## src/rtl/qspi_slave_bridge.sv

```systemverilog
// qspi_slave_bridge: QSPI (SPI mode 0) slave front end, oversampled in the clk
// domain, bridging single/quad read and write commands to a synchronous memory
// port (port A of a dual-port RAM).
// Optional feature: define QSPI_STATUS_CMD_EN to add the 0x05 sticky status read.
module qspi_slave_bridge #(
  parameter int ADDR_W  = 24,
  parameter int DATA_W  = 8,
  parameter int DUMMY   = 4,
  parameter int MEM_LAT = 1
) (
  input  logic              clk,
  input  logic              rst,
  input  logic              qspi_clk,
  input  logic              qspi_cs,
  input  logic [3:0]        io_in,
  output logic [3:0]        io_out,
  output logic [3:0]        io_oe,
  output logic [ADDR_W-1:0] mem_addr,
  output logic [DATA_W-1:0] mem_wdata,
  output logic              mem_we,
  output logic              mem_re,
  input  logic [DATA_W-1:0] mem_rdata,
  output logic              busy
);
  localparam int          SH_W       = (ADDR_W > DATA_W) ? ADDR_W : DATA_W;
  localparam logic [15:0] ADDR_BITS  = 16'(ADDR_W);
  localparam logic [15:0] DATA_BITS  = 16'(DATA_W);
  localparam logic [15:0] DUMMY_LAST = 16'(DUMMY - 1);
  localparam logic [2:0]  LAT        = 3'(MEM_LAT);

  typedef enum logic [2:0] {
    S_IDLE, S_CMD, S_ADDR, S_WDATA, S_DUMMY, S_RDATA, S_IGNORE
  } state_t;

  state_t            state_q, state_d;
  logic [1:0]        sclk_sync, cs_sync;
  logic [3:0]        io_meta, io_s;
  logic              sclk_d, sclk_s, cs_s, rise, fall, shifting;
  logic [SH_W-2:0]   sh_q;
  logic [SH_W-1:0]   sh_next;
  logic [15:0]       cnt_q, cnt_inc, out_cnt_q, out_inc, step;
  logic              quad_q, write_q, stat_q;
  logic [ADDR_W-1:0] addr_q;
  logic [DATA_W-1:0] rd_buf_q, sh_out_q, out_word, status_word;
  logic [2:0]        lat_q;
  logic [7:0]        cmd_byte;
  logic              dec_known, dec_write, dec_quad, dec_stat;
  logic              cmd_done, addr_done, word_done, dummy_done, out_last;

  // Two-flop synchronisers for the pads plus one delayed SCLK for edge detect.
  // SCLK and IO share the same latency, so IO is aligned with the detected rise.
  always_ff @(posedge clk or posedge rst) begin
    if (rst) begin
      sclk_sync <= 2'b00;
      cs_sync   <= 2'b11;
      io_meta   <= 4'h0;
      io_s      <= 4'h0;
      sclk_d    <= 1'b0;
    end else begin
      // NOTE: non-blocking assignments in clocked blocks so every flop samples
      // the pre-edge value of its neighbours, independent of statement order.
      sclk_sync <= {sclk_sync[0], qspi_clk};
      cs_sync   <= {cs_sync[0], qspi_cs};
      io_meta   <= io_in;
      io_s      <= io_meta;
      sclk_d    <= sclk_sync[1];
    end
  end

  assign sclk_s    = sclk_sync[1];
  assign cs_s      = cs_sync[1];
  assign rise      = sclk_s & ~sclk_d;
  assign fall      = ~sclk_s & sclk_d;
  assign busy      = ~cs_s;
  assign mem_addr  = addr_q;
  assign io_oe     = (state_q == S_RDATA) ? (quad_q ? 4'hF : 4'h2) : 4'h0;

  assign shifting   = (state_q == S_CMD) || (state_q == S_ADDR) || (state_q == S_WDATA);
  assign step       = quad_q ? 16'd4 : 16'd1;
  assign cnt_inc    = cnt_q + step;
  assign out_inc    = out_cnt_q + step;
  assign sh_next    = quad_q ? {sh_q[SH_W-5:0], io_s} : {sh_q, io_s[0]};
  assign cmd_byte   = {sh_q[6:0], io_s[0]};
  assign cmd_done   = rise && (state_q == S_CMD)   && (cnt_q == 16'd7);
  assign addr_done  = rise && (state_q == S_ADDR)  && (cnt_inc == ADDR_BITS);
  assign word_done  = rise && (state_q == S_WDATA) && (cnt_inc == DATA_BITS);
  assign dummy_done = rise && (state_q == S_DUMMY) && (cnt_q == DUMMY_LAST);
  assign out_last   = (out_inc == DATA_BITS);
  assign out_word   = (out_cnt_q == 16'd0) ? (stat_q ? status_word : rd_buf_q) : sh_out_q;

  // State register.
  always_ff @(posedge clk or posedge rst) begin
    if (rst) state_q <= S_IDLE;
    else     state_q <= state_d;
  end

  // Command decode and next-state logic; CS high overrides everything.
  always_comb begin
    // NOTE: every combinational output gets a default first so no path can
    // leave it unassigned and infer a latch.
    state_d   = state_q;
    dec_known = 1'b1;
    dec_write = 1'b0;
    dec_quad  = 1'b0;
    dec_stat  = 1'b0;
    case (cmd_byte)
      8'h02:   dec_write = 1'b1;
      8'h32:   begin dec_write = 1'b1; dec_quad = 1'b1; end
      8'h03:   dec_quad  = 1'b0;
      8'h6B:   dec_quad  = 1'b1;
`ifdef QSPI_STATUS_CMD_EN
      8'h05:   dec_stat  = 1'b1;
`endif
      default: dec_known = 1'b0;
    endcase
    case (state_q)
      S_IDLE:  if (!cs_s) state_d = S_CMD;
      S_CMD:   if (cmd_done) state_d = !dec_known ? S_IGNORE : (dec_stat ? S_RDATA : S_ADDR);
      S_ADDR:  if (addr_done) state_d = write_q ? S_WDATA : ((DUMMY == 0) ? S_RDATA : S_DUMMY);
      S_DUMMY: if (dummy_done) state_d = S_RDATA;
      default: state_d = state_q;
    endcase
    if (cs_s) state_d = S_IDLE;
  end

  // Datapath: input shifting, address/word handling, memory strobes, read shifter.
  always_ff @(posedge clk or posedge rst) begin
    if (rst) begin
      sh_q      <= '0;
      cnt_q     <= '0;
      out_cnt_q <= '0;
      quad_q    <= 1'b0;
      write_q   <= 1'b0;
      stat_q    <= 1'b0;
      addr_q    <= '0;
      mem_wdata <= '0;
      mem_we    <= 1'b0;
      mem_re    <= 1'b0;
      lat_q     <= '0;
      rd_buf_q  <= '0;
      sh_out_q  <= '0;
      io_out    <= 4'h0;
    end else begin
      mem_we <= 1'b0;
      mem_re <= 1'b0;
      // The address advances in the clk after each strobe, wrapping naturally.
      if (mem_we || mem_re) addr_q <= addr_q + ADDR_W'(1);
      if (rise && shifting) sh_q <= sh_next[SH_W-2:0];

      if (state_d != state_q)
        cnt_q <= '0;
      else if (rise && (state_q == S_DUMMY))
        cnt_q <= cnt_q + 16'd1;
      else if (rise && shifting)
        cnt_q <= word_done ? '0 : cnt_inc;

      if (state_q == S_IDLE) begin
        quad_q  <= 1'b0;
        write_q <= 1'b0;
        stat_q  <= 1'b0;
      end
      if (cmd_done) begin
        quad_q  <= dec_quad;
        write_q <= dec_write;
        stat_q  <= dec_stat;
      end
      if (addr_done) begin
        addr_q <= sh_next[ADDR_W-1:0];
        mem_re <= !write_q;
      end
      // A word completing in the same sample as CS rising is still written.
      if (word_done) begin
        mem_wdata <= sh_next[DATA_W-1:0];
        mem_we    <= 1'b1;
      end

      if (mem_re)            lat_q <= LAT;
      else if (lat_q != 3'd0) lat_q <= lat_q - 3'd1;
      if (lat_q == 3'd1)     rd_buf_q <= mem_rdata;

      // Each word start loads the prefetched data and requests the next word.
      if (state_q != S_RDATA) begin
        out_cnt_q <= '0;
        io_out    <= 4'h0;
      end else if (fall) begin
        io_out    <= quad_q ? out_word[DATA_W-1 -: 4] : {2'b00, out_word[DATA_W-1], 1'b0};
        sh_out_q  <= quad_q ? (out_word << 4) : (out_word << 1);
        out_cnt_q <= out_last ? '0 : out_inc;
        if ((out_cnt_q == 16'd0) && !stat_q) mem_re <= 1'b1;
      end
    end
  end

`ifdef QSPI_STATUS_CMD_EN
  logic sticky_abort, sticky_badcmd;

  assign status_word = {sticky_abort, sticky_badcmd, {(DATA_W-2){1'b0}}};

  // Sticky error flags, cleared once a full status word has been shifted out.
  always_ff @(posedge clk or posedge rst) begin
    if (rst) begin
      sticky_abort  <= 1'b0;
      sticky_badcmd <= 1'b0;
    end else begin
      if (stat_q && (state_q == S_RDATA) && fall && out_last) begin
        sticky_abort  <= 1'b0;
        sticky_badcmd <= 1'b0;
      end
      if ((state_q == S_WDATA) && cs_s && !word_done && ((cnt_q != 16'd0) || rise))
        sticky_abort <= 1'b1;
      if (cmd_done && !dec_known)
        sticky_badcmd <= 1'b1;
    end
  end
`else
  assign status_word = '0;
`endif

endmodule

```

## config.mk

```make
export PLATFORM = asap7
export DESIGN_NAME = qspi_slave_bridge
export DESIGN_NICKNAME = d
export VERILOG_FILES = /design/src/rtl/qspi_slave_bridge.sv
export SDC_FILE = /design/constraint.sdc
export NUM_CORES = 1
export LEC_CHECK = 0
export ABC_AREA = 0
export BUFFER_PORTS_ARGS = -buffer_cell BUFx2_ASAP7_75t_R
export CORE_MARGIN = 1.2
export CORE_UTILIZATION = 51
export CORNER = BC
export CTS_CLUSTER_SIZE = 24
export DETAILED_ROUTE_END_ITERATION = 10
export GPL_ROUTABILITY_DRIVEN = 0
export PLACE_DENSITY = 0.74
export SLEW_MARGIN = 10
export SYNTH_ARGS = -nofsm -noshare
export SYNTH_HDL_FRONTEND = slang
export SYNTH_SLANG_ARGS = --single-unit
```

## constraint.sdc

```tcl
# times in ps, capacitances in fF
create_clock -name clk -period 430 [get_ports clk]
set_input_delay 86 -clock clk [delete_from_list [all_inputs] [get_ports clk]]
set_output_delay 86 -clock clk [all_outputs]
set_load 2 [all_outputs]
```

== Word-level counts from Yosys, hierarchy flattened ==
Index checks and enable logic that the tools add are counted.

* Reductions and logical operators: 27
* Multipliers: 0
* $lt $le $gt $ge: 0
* Div/mod/pow operators: 0
* Shifts and indexed selects: 0
* Bitwise operators: 6
* Multiplexer cells: 40
* Equal/unequal tests: 17
* Add/sub/neg operators: 5

{| class="wikitable"
|+ Operators by type and width
! operator !! count
|-
| two-way mux 16 bit || 7
|-
| two-way mux 24 bit || 3
|-
| adder 16 x 3 -> 16 bit || 2
|-
| == test 16 x 4 -> 1 bit, second input constant || 2
|-
| two-way mux 3 bit || 9
|-
| adder 24 x 1 -> 24 bit, second input constant || 1
|-
| two-way mux 8 bit || 3
|-
| two-way mux 4 bit || 5
|-
| adder 16 x 1 -> 16 bit, second input constant || 1
|-
| == test 16 x 2 -> 1 bit, second input constant || 1
|-
| == test 16 x 3 -> 1 bit, second input constant || 1
|-
| == test 16 x 5 -> 1 bit, second input constant || 1
|-
| == test 8 x 2 -> 1 bit, second input constant || 2
|-
| zero test 16 bit || 1
|-
| two-way mux 1 bit || 12
|-
| one-hot mux 3 bit (4 select lines) || 1
|-
| logical AND 1 bit || 10
|-
| == test 8 x 6 -> 1 bit, second input constant || 1
|-
| == test 8 x 7 -> 1 bit, second input constant || 1
|-
| nonzero test 2 bit || 4
|-
| == test 3 x 1 -> 1 bit, second input constant || 2
|-
| == test 3 x 2 -> 1 bit, second input constant || 2
|-
| == test 3 bit, second input constant || 2
|-
| nonzero test 3 bit || 2
|-
| other kinds (11) || 19
|}

* ROM bits: 0
* Memories kept: 0
* Latch bits: 0
* Word-level logic and storage cells: 115
* Register bits: 131
* Output and inout port bits: 43
* Memory bits (writable): 0
* Input port bits: 16

== Longest topological paths before layout ==
Gate-level depths: netlist (run 1).

* Depth in word-level cells: 9
* Gate-level depth with buffers: 10
* Depth with buffers taken out: 7

== Worst setup path before layout (run 1) ==
Ideal clock, no wire load.

* Path kind: register to register
* Start point: register cnt_q[6]
* End point: register addr_q[0] (netlist: mem_addr[0])
* Cell stages (with the launch flop): 10
* Arrival time: 272.3 ps
* Clock period less this slack: 286.9 ps
* Data required time: 415.3 ps
* Path slack: 143.1 ps
* Path through: DFFASRHQNx1 -> BUFx6f -> OR5x1 -> OR4x1 -> XNOR2x2 -> AND5x1 -> AND4x1 -> BUFx6f -> BUFx3 -> OA21x2

* Longest elaborated chain between the ends: 4
* Elaborated cells on any way between the ends: 5
* Classes of those cells: 1 x add/sub; 1 x eq/ne; 1 x mux; 2 x reduce/logical

{| class="wikitable"
|+ Ends and longest elaborated chain
! item !! RTL line !! text
|-
| start, declared || 41 || <nowiki>logic [15:0] cnt_q, cnt_inc, out_cnt_q, out_inc, step;</nowiki>
|-
| start signal, assigned || 153 || <nowiki>cnt_q <= cnt_q + 16'd1;</nowiki>
|-
| start signal, assigned || 155 || <nowiki>cnt_q <= word_done ? '0 : cnt_inc;</nowiki>
|-
| adder 16 x 3 -> 16 bit * || 80 || <nowiki>assign cnt_inc = cnt_q + step;</nowiki>
|-
| == test 16 x 5 -> 1 bit * || 85 || <nowiki>assign addr_done = rise && (state_q == S_ADDR) && (cnt_inc == ADDR_BITS);</nowiki>
|-
| logical AND 1 bit * || 85 ||
|-
| two-way mux 24 bit / nonzero test 2 bit (equally long branches) || -- ||
|-
| end signal, assigned || 147 || <nowiki>if (mem_we || mem_re) addr_q <= addr_q + ADDR_W'(1);</nowiki>
|-
| end signal, assigned || 168 || <nowiki>addr_q <= sh_next[ADDR_W-1:0];</nowiki>
|-
| end, declared || 43 || <nowiki>logic [ADDR_W-1:0] addr_q;</nowiki>
|}

Mark *: on every way between the ends. The rest lies on a longest branch, timed or not.
A chain may end at the register's enable or synchronous reset.

== Worst setup path in the final report (run 1) ==
* Start point: register cnt_q[3]
* End point: register addr_q[12] (netlist: mem_addr[12])

The elaborated chain is that of the path after synthesis.

==> parameters.txt, run 1 <==
Parameter                              Value

Detailed routing
  Post-route antenna net violation count    0
  Total wire length    around 1900 µm
  Via count    roughly 7300
  DRC viols    0
  Iteration-0 DRC count of the detailed router    between 150 and 200
  Average detailed-routed wire length per instance    around 1.8 µm
  Number of search-and-repair iterations in the first detailed-routing pass    3
  Vias per std cell    6.97

Clocking
  Library cell used as clock root buffer    BUFx4
  Max Root-Sink Buffers    2
  Htree depth    4
  Count of buffers added by post-CTS timing repair for setup    0
  Clock tree from TritonCTS    done
  Resized cells post-CTS    0
  Post-cts hold buffer count    0
  Clk Latency, worst-skew pair    about 63 ps
  Clock transition at the register clock pins on the worst setup and hold paths after CTS    about 13 ps
  TritonCTS Sinks    129
  TritonCTS Buffers    17

Worst setup path
  Setup Crit Path Kind    reg -> reg
  Slowest Stage Delay on Critical Path    roughly 66 ps
  Worst r2r src    cnt_q[3]
  Critical Path Start Type    flop
  End of the worst register-to-register path    mem_addr[12]
  Worst R2R Path Depth    8
  Worst path required time    a little under 500 ps
  Setup crit end    mem_addr[12]
  Critical path capture point type    flop
  Data arrival time of the critical path    a little under 400 ps
  Critical path's slowest cell    DFFASRHQNx1
  Sequence of cells on the critical path    OR5x1, OR4x1, XNOR2x2, AND5x1, AND4x1, BUFx3, NOR2x1, AO21x1
  Largest fanout of any net on the critical path    28
  R2R setup slack    96 ps
  Crit path from    cnt_q[3]

Global routing
  Wire length of the first global-routing pass    between 3000 and 4000 µm
  Largest net degree at the start of global routing    80
  Number of global-route vias before repair    6534
  Sum of overflow across all layers after global routing    0
  Total routing resource utilization after global routing    between 8 and 9%

Floorplanning
  Site Rows    53
  Core Footprint    208 µm²
  Starting Density    a little over half
  I/O pin count    59
  Die Wd    17.0 µm
  Vert. Die Dim    17.0 µm
  Floorplan die area    roughly 290 µm²

Cells and area
  Antenna Cells    0
  Share of post-route cells with drive strength above 1    a little over a quarter
  Filler Cell Count    1105
  Area used by multi-input combinational logic    52.7 µm²
  Area of all sequential standard cells    48.9 µm²
  Synth-to-layout area growth    14.2%
  Final Net Count    950
  Final design instance area without fill    124 µm²

Synth
  Average footprint of a synthesized cell    ~0.14 µm²
  Cells taking the most area after synthesis    DFFASRHQNx1 (45%), AO21x1 (5.8%), NOR2x1 (4.8%)
  Ys Warns    1
  Async S/R FF share, synth    100%
  Cell type contributing the most total cell area after synthesis    DFFASRHQNx1
  Ranking of synthesized cells by instance count    DFFASRHQNx1 (129), INVx1 (75), AO21x1 (72)
  Post-synthesis cell count    between 700 and 800
  FF+latch count, synth    about 130
  Sequential cell area fraction in the yosys report    between 40 and 50%
  Most common cell in the netlist    DFFASRHQNx1
  Fraction of post-synthesis cell area in the top cell type by area    roughly 45%
  Number of distinct standard cells referenced by the synthesized netlist    37
  Most used DFF post-synth    DFFASRHQNx1
  Syn Std Cell Area    109 µm²

Power
  Int Power    about 620 µW
  Power spent charging and discharging nets    267 µW
  Proportion of power drawn by flip-flops and latches    between 30 and 40%
  Leakage power summed over all cells    64.2 nW
  Switching fraction of total power    30.1%
  Maximum resistive drop on vdd    0.00403 V
  Clock power frac    57.5%
  Combinational power share    9.3%
  Total power divided by cell area    7150 nW/µm²
  Tot Pwr    a little under 900 µW

Run
  Maximum Capacitance Violations    0

STA
  Final setup margin    95.8 ps
  Final period util    between 70% and 80%
  Upper clock frequency limit    around 3 GHz
  Final period demand of the worst path    334 ps
  Final setup viols    0
  Count of pins over their slew limit    0
  Number of hold violations in the final report    0
  Worst slew margin relative to its limit    between 40% and 50%
  RSZ-0062 raised after global routing    no
  Post-Route Skew    roughly 4.6 ps
  Sum of negative setup slack    0 ps
  Worst Max-Slew Pin Slew    186 ps

Placed design
  Total cell area at the placement stage    ~120 µm²
  Port Buf Inserts    58
  Detailed placement HPWL    ~1300 µm
  Pre-CTS setup slack    slightly above 100 ps

Hold path
  Class of the worst hold path    in -> reg

Run status
  Status    finished clean
==> worst min path at each step <==
stage	from	to	slack (ps)	cells after the start
4_1_cts	qspi_cs	cs_sync[0]	20	1
3_3_place_gp	cs_sync[0]	cs_sync[1]	31	1
2_1_floorplan	cs_sync[0]	cs_sync[1]	31	1
3_5_place_dp	sclk_sync[0]	sclk_sync[1]	31	1
5_1_grt	qspi_cs	cs_sync[0]	18	1
6_report	qspi_cs	cs_sync[0]	21	1
==> registers in the layout, indices dropped and copies added, names as in the netlist <==
register and cells:
cnt_q 16, cs_sync 2, io_meta 4, io_out 4, io_s 4, lat_q 3, mem_addr 24, mem_re 1
mem_wdata 8, mem_we 1, out_cnt_q 16, quad_q 1, rd_buf_q 8, sclk_d 1, sclk_sync 2, sh_out_q 7
sh_q 23, state_q 3, write_q 1
==> final cells by class <==
type | instances | share of cell area [%]
inverters | 75 | 2.66
repair buffers | 66 | 4.01
flip-flops and latches | 129 | 39.4
clock inverters | 9 | 0.822
clock buffers | 23 | 3.70
multi-input cells | 516 | 42.4
well taps | 106 | 2.49
tie cells | 129 | 4.54
==> worst max-delay path: cells and delay by family (launching register included) <==
family          cells  cell delay, ps
xor+xnor            1              23
compound gates      1              18
buf+inv             1              40
simple gates        5             172
flops               1              66
==> power groups by stage <==
stage	Combinational (mW)	Sequential (mW)	Clock (mW)
global placement	0.0820	0.301	0
global route	0.0878	0.295	0.529
finish	0.0830	0.295	0.511
detailed placement	0.0824	0.301	0
floorplan	0.0724	0.299	0
CTS	0.0828	0.295	0.515
==> cell families (layout without fill, tap and decap cells) <==
kind of cell	Yosys count	after routing	synth area share, %
xor gates and xnor gates	39	39	5.75
other	1	129	0.0402
AOI/OAI and AO/OA	177	177	17.0
buffers and inverters	121	173	6.59
DFF	129	129	44.9
and+or+nand+nor	300	300	25.6
==> cell usage in the layout, fill, tap and decap left out, types with 8 or more instances in the layout <==
cell type,Yosys,routed
AND2x2,38,38
AND3x1,24,24
AND4x1,17,17
AND4x2,9,9
AND5x1,10,10
AO21x1,72,72
AOI21x1,27,27
BUFx10,0,16
BUFx2,35,58
DFFASRHQNx1,129,129
INVx1,75,74
NAND2x1,52,52
NOR2x1,60,60
OA21x2,40,40
OAI21x1,15,15
OR2x2,22,22
OR3x1,35,35
OR4x1,20,20
OR5x1,8,8
TIEHIx1,1,129
XNOR2x2,30,30
XOR2x2,9,9
==> per-stage QoR <==
stage          utilization, %  hold WS [ps]  cells
2_1_floorplan               -          30.8    895
3_3_place_gp             57.1          30.9   1021
3_5_place_dp             57.1          31.2   1021
4_1_cts                  59.8          19.9   1053
5_1_grt                  59.8          17.8   1053
6_report                 59.8          20.6   1053
==> per-layer routing <==
metal | routed length, µm | GRT usage [%]
M4 | 164 | 2.33
M7 | 0 | 0
M2 | 787 | 20.4
M5 | 41 | 1.73
M3 | 949 | 16.1
M6 | 0 | 0
Power figures use the tool's default switching activity.
==> inputs of run 2 (changes only) <==
- ABC_AREA: 0 -> 1
- PLACE_DENSITY: 0.74 -> 0.71
- clock period: 430 -> 340 ps (I/O delays scaled with it)
==> parameters.txt, run 2 <==
Parameter                              Value

Clocking
  Clk Latency, worst-skew pair    about 64 ps
  Library cell used as clock root buffer    BUFx4
  Clock transition at the register clock pins on the worst setup and hold paths after CTS    12 ps
  TritonCTS Buffers    17
  TritonCTS Sinks    129
  Clock tree from TritonCTS    done
  Max Root-Sink Buffers    2
  Htree depth    4

Cells and area
  Commonest non-fill, non-tap cells in the layout    INVx1 (148), AO21x1 (129), DFFASRHQNx1 (129), TIEHIx1 (129), NOR2x1 (101)
  Antenna Cells    0
  Filler Cell Count    1300
  Synth-to-layout area growth    15.5%
  Final Net Count    ~1200
  Max reg flops    24
  Most common cell after layout, fill and taps aside    INVx1
  Share of post-route cells with drive strength above 1    a little under a quarter
  Fin util    about three fifths

Detailed routing
  DRC viols    0
  Average detailed-routed wire length per instance    between 1.5 and 2 µm
  Number of search-and-repair iterations in the first detailed-routing pass    4
  Vias per std cell    6.82
  Total wire length    about 2300 µm
  Iteration-0 DRC count of the detailed router    between 150 and 200
  Via count    between 8000 and 9000
  Post-route antenna net violation count    0

Synth
  Ys Warns    1
  Post-synthesis cell count    between 900 and 1000
  Average footprint of a synthesized cell    0.133 µm²
  Number of distinct standard cells referenced by the synthesized netlist    38
  Most used DFF post-synth    DFFASRHQNx1
  Fraction of post-synthesis cell area in the top cell type by area    roughly two fifths
  Async S/R FF share, synth    between 90% and 100%
  Most common cell in the netlist    INVx1
  Ranking of synthesized cells by instance count    INVx1 (149), AO21x1 (129), DFFASRHQNx1 (129)
  Cell type contributing the most total cell area after synthesis    DFFASRHQNx1
  FF+latch count, synth    roughly 130
  Syn Std Cell Area    approximately 130 µm²
  Cells taking the most area after synthesis    DFFASRHQNx1 (39%), AO21x1 (9.0%), NOR2x1 (7.0%)
  Sequential cell area fraction in the yosys report    between 30% and 40%

Worst setup path
  Critical path capture point type    flop
  Largest fanout of any net on the critical path    6
  CP Buf/Inv Count    4
  Critical Path Start Type    flop
  Family with the most delay on the worst path    simple AND/OR/NAND/NOR gates
  Slowest Stage Delay on Critical Path    about 57 ps
  Sequence of cells on the critical path    NOR2x1, NAND2x1, NOR2x1, INVx1, NOR2x1, NOR2x1, INVx1, NAND2x1, NOR2x1, NAND3x2, NAND2x1, INVx1, OAI21x1, AOI21x1, NOR2x2, BUFx6f, NOR3x1
  Setup Crit Path Kind    reg -> reg
  Most Frequent Cell on Critical Path    NOR2x1
  Data arrival time of the critical path    373 ps
  Worst path required time    a little under 400 ps
  Critical path's slowest cell    DFFASRHQNx1

STA
  Worst Max-Slew Pin Slew    ~150 ps
  RSZ-0062 raised after global routing    no
  Post-Route Skew    between 4 and 5 ps
  Count of pins over their slew limit    0
  Number of hold violations in the final report    0
  Sum of negative setup slack    0 ps
  Final setup viols    0
  Worst slew margin relative to its limit    between 50% and 60%
  Upper clock frequency limit    3.07 GHz
  Final period demand of the worst path    326 ps
  Final period util    95.8%

Floorplanning
  Vert. Die Dim    18.1 µm
  Site Rows    between 50 and 60
  I/O pin count    between 50 and 60
  Starting Density    approximately 52%
  Floorplan die area    328 µm²
  Core Footprint    about 240 µm²
  Die Wd    between 15 and 20 µm

Power
  Leakage power summed over all cells    ~78 nW
  Total power divided by cell area    9070 nW/µm²
  Maximum resistive drop on vdd    between 0.003 and 0.004 V

Placed design
  Port Buf Inserts    58
  Detailed placement HPWL    around 1800 µm

Run
  Maximum Capacitance Violations    0

Run status
  Status    finished clean

Global routing
  Sum of overflow across all layers after global routing    0
  Total routing resource utilization after global routing    8.91%
  Number of global-route vias before repair    7948
  Largest net degree at the start of global routing    52
  Wire length of the first global-routing pass    between 3000 and 4000 µm

Hold path
  Class of the worst hold path    in -> reg
## run 2: cell types whose count changed in the layout (fill, tap and decap cells not counted), sizes merged, moves of 16 or more
cell,previous run,this run
OR2,22,3
NOR2,60,107
XNOR2,30,4
NAND2,52,83
INV,83,162
OAI21,15,36
NOR3,2,23
OA21,40,19
OR3,36,0
AND4,26,6
BUF,89,117
XOR2,9,32
AND3,24,40
AO21,72,129
## run 2: cell families after synthesis
logic type,Yosys count,synth area share (%)
AND/OR/NAND/NOR,336,27.7
AO/OA/AOI/OAI,253,20.9
buffers and inverters,190,7.79
flip-flops,129,38.9
XOR/XNOR,36,4.63
other,1,0.0348
## run 2: where the power goes
part / switching, mW / leakage [nW] / internal [mW]
clock network: 0.258 / 4.93 / 0.390
registers: 0.0355 / 13.3 / 0.398
logic: 0.128 / 59.6 / 0.107
total: 0.421 / 77.9 / 0.895
## run 2: timing repair
item / CTS / global route
hold buffers: 0 / 2
setup buffers: 0 / 3
endpoints found under the hold margin: 0 / 2
endpoints found under the setup margin: 0 / 11
gates resized for setup: 0 / 1
## run 2: per-layer routing
metal	global-route usage, %	vias to the layer above	routed length, µm
M2	22.1	4872	952
M7	0	-	0
M3	17.8	432	1170
M5	1.84	0	48
M1	-	3352	-
M4	1.89	58	172
M6	0	0	0
## run 2: final timing paths
check / from / endpoint / slack [ps] / cells past startpoint
min reg2reg: io_meta[1] / io_s[1] / 29 / 1
max in group asynchronous: rst / cnt_q[14] / 220 / 3
max: cnt_q[8] / cnt_q[14] / 14 / 17
min: io_in[0] / io_meta[0] / 3 / 1
max reg2reg: cnt_q[8] / cnt_q[14] / 14 / 17
min in group asynchronous: rst / mem_addr[21] / 27 / 2
## run 2: through the flow
step / cell area, µm² / total power, mW / setup WS [ps] / hold WS (ps) / cells
after floorplan: 131 / 0.640 / 8.98 / 30.8 / 1073
after global placement: 139 / 0.672 / 19.0 / 31.1 / 1240
after detailed placement: 139 / 0.674 / 15.3 / 31.1 / 1240
after CTS: 145 / 1.32 / 10.3 / 0.0775 / 1272
after global routing: 145 / 1.35 / 0.517 / 0.225 / 1277
final: 145 / 1.32 / 14.1 / 3.05 / 1277
## run 2: area by class of cell
| type | count | area [µm²] | share of cell area (%) |
|---|---|---|---|
| flip-flops and latches | 129 | 48.9 | 33.7 |
| clock inverters | 9 | 1.02 | 0.703 |
| tie cells | 129 | 5.64 | 3.89 |
| inverters | 154 | 6.87 | 4.73 |
| clock buffers | 23 | 4.55 | 3.13 |
| well taps | 114 | 3.32 | 2.29 |
| repair buffers | 94 | 7.81 | 5.38 |
| multi-input cells | 625 | 67.0 | 46.2 |
## run 2: worst reg2reg max path, delay by kind of cell (launching register included)
kind            cells  stage delay [ps]
simple gates       11              169
buf+inv             4               63
flops               1               57
compound gates      2               22
==> inputs of run 3 (changes only) <==
- SETUP_SLACK_MARGIN: default -> 50.0
==> parameters.txt, run 3 (synthesis gave the netlist of run 2 again) <==
Parameter                              Value

Detailed routing
  Wire length on M4    between 200 and 250 µm
  Number of search-and-repair iterations in the first detailed-routing pass    6
  Post-route antenna net violation count    0
  Total wire length    between 2000 and 3000 µm
  Average detailed-routed wire length per instance    1.87 µm
  DRC viols    0
  M3 layer wire length in the routed design    1300 µm
  Vias per std cell    6.79
  Via count    between 9000 and 10000
  Highest metal layer with signal wires    M5
  Detailed-routing wirelength on M2    about 940 µm
  Iteration-0 DRC count of the detailed router    184

STA
  Final setup viols    0
  Post-Route Skew    approximately 4.7 ps
  RSZ-0062 raised after global routing    yes
  Final period demand of the worst path    just over 300 ps
  Final period util    91.0%
  Worst hold margin    ~4.2 ps
  Final setup margin    between 30 and 40 ps
  Sum of negative setup slack    0 ps
  Worst Max-Slew Pin Slew    ~170 ps
  Worst slew margin relative to its limit    45.8%
  Number of hold violations in the final report    0
  Upper clock frequency limit    3.23 GHz
  Count of pins over their slew limit    0

Clocking
  Library cell used as clock root buffer    BUFx4
  Clock tree from TritonCTS    done
  Post-cts hold buffer count    0
  Clock transition at the register clock pins on the worst setup and hold paths after CTS    around 11 ps
  TritonCTS Buffers    17
  TritonCTS Sinks    between 100 and 150
  Max Root-Sink Buffers    2
  Clk Latency, worst-skew pair    64 ps
  Htree depth    4

Placed design
  Pre-CTS setup slack    3.11 ps
  Detailed placement HPWL    ~1800 µm
  Port Buf Inserts    between 50 and 60

Worst setup path
  Critical path capture point type    flop
  Data arrival time of the critical path    ~360 ps
  Setup Crit Path Kind    reg -> reg
  Largest fanout of any net on the critical path    6
  Worst path required time    between 300 and 400 ps
  Critical Path Start Type    flop

Run
  Maximum Capacitance Violations    0

Global routing
  Total routing resource utilization after global routing    9.44%
  Number of global-route vias before repair    8258
  Wire length of the first global-routing pass    around 4000 µm
  Sum of overflow across all layers after global routing    0
  Largest net degree at the start of global routing    between 60 and 70

Floorplanning
  Starting Density    between 50% and 60%
  Floorplan die area    between 300 and 400 µm²
  Site Rows    57
  Die Wd    ~18 µm
  I/O pin count    59
  Vert. Die Dim    roughly 18 µm
  Core Footprint    roughly 240 µm²

Power
  Tot Pwr    about 1.3 mW
  Leakage power summed over all cells    just over 90 nW
  Maximum resistive drop on vdd    roughly 0.0035 V
  Total power divided by cell area    around 8400 nW/µm²

Hold path
  Class of the worst hold path    in -> reg

Cells and area
  Antenna Cells    0
  Max reg flops    24
  Final Net Count    1233
  Most common cell after layout, fill and taps aside    INVx1
  Synth-to-layout area growth    22.1%
  Share of post-route cells with drive strength above 1    between 20 and 30%
  Fin util    63.9%
  Commonest non-fill, non-tap cells in the layout    INVx1 (144), AO21x1 (129), DFFASRHQNx1 (129), TIEHIx1 (129), NOR2x1 (98)
  Filler Cell Count    approximately 1300

Run status
  Status    finished clean
[run 3: changes by cell type in the layout (fill, tap and decap cells not counted), moves of 3 or more]
cell	previous run	this run
AND2x4	1	12
NAND2x2	11	14
AND2x2	50	39
BUFx3	26	82
BUFx12f	0	5
NAND2x1	72	69
INVx3	3	8
BUFx2	61	57
INVx1	148	144
NOR2x2	6	9
BUFx6f	8	15
NOR2x1	101	98
AND3x1	40	37
[run 3: layout make-up]
| cell class | instances | area, µm² | area share [%] |
|---|---|---|---|
| multi-input combinational | 625 | 68.3 | 44.5 |
| timing repair buffer | 161 | 15.0 | 9.80 |
| clock inverter | 10 | 1.09 | 0.712 |
| tie | 129 | 5.64 | 3.68 |
| clock buffer | 21 | 4.18 | 2.73 |
| sequential | 129 | 48.9 | 31.9 |
| tap | 114 | 3.32 | 2.17 |
| inverter | 154 | 7.01 | 4.57 |
[run 3: worst max-delay path, stage by stage, from the launching register on]
cell	delay (ps)
DFFASRHQNx1	42
BUFx3	19
OAI21x1	10
BUFx6f	18
NAND2x2	12
NOR2x2	14
NAND2x2	17
XOR2x2	32
NOR2x1	10
NAND3x1	13
NOR3x1	17
AOI21x1	17
OAI21x1	10
NAND2x1	14
NAND2x2	13
BUFx6f	22
NOR3x2	8
[run 3: final timing paths]
kind	from	endpoint	slack [ps]	depth (start not counted)
worst max-delay path	quad_q	cnt_q[8]	31	16
worst min-delay path	io_in[2]	io_meta[2]	4	1
worst max register to register	quad_q	cnt_q[8]	31	16
worst min register to register	io_meta[0]	io_s[0]	29	1
max in group asynchronous	rst	io_s[1]	218	3
min in group asynchronous	rst	mem_addr[23]	21	2
[run 3: where the power goes]
group          leakage (nW)  switching (mW)  internal (mW)
registers              13.3          0.0349          0.398
logic                  73.7           0.132          0.111
clock network          4.63           0.256          0.362
[run 3: through the flow]
stage / cells / cell area [µm²]
after floorplan: 1073 / 132
after global placement: 1233 / 138
after detailed placement: 1233 / 138
after CTS: 1319 / 150
after global routing: 1343 / 153
final: 1343 / 153
[run 3: timing repair]
item	CTS	global route
resized for setup	41	22
setup buffers	49	23
setup endpoints to repair	54	53
cloned	6	1
pin swaps	29	31
[run 3: layer usage]
layer | up-vias | GRT usage [%]
M7 | - | 0
M6 | 0 | 0
M5 | 0 | 2.21
M4 | 59 | 1.93
M3 | 510 | 19.6
M2 | 5064 | 22.4
M1 | 3485 | -
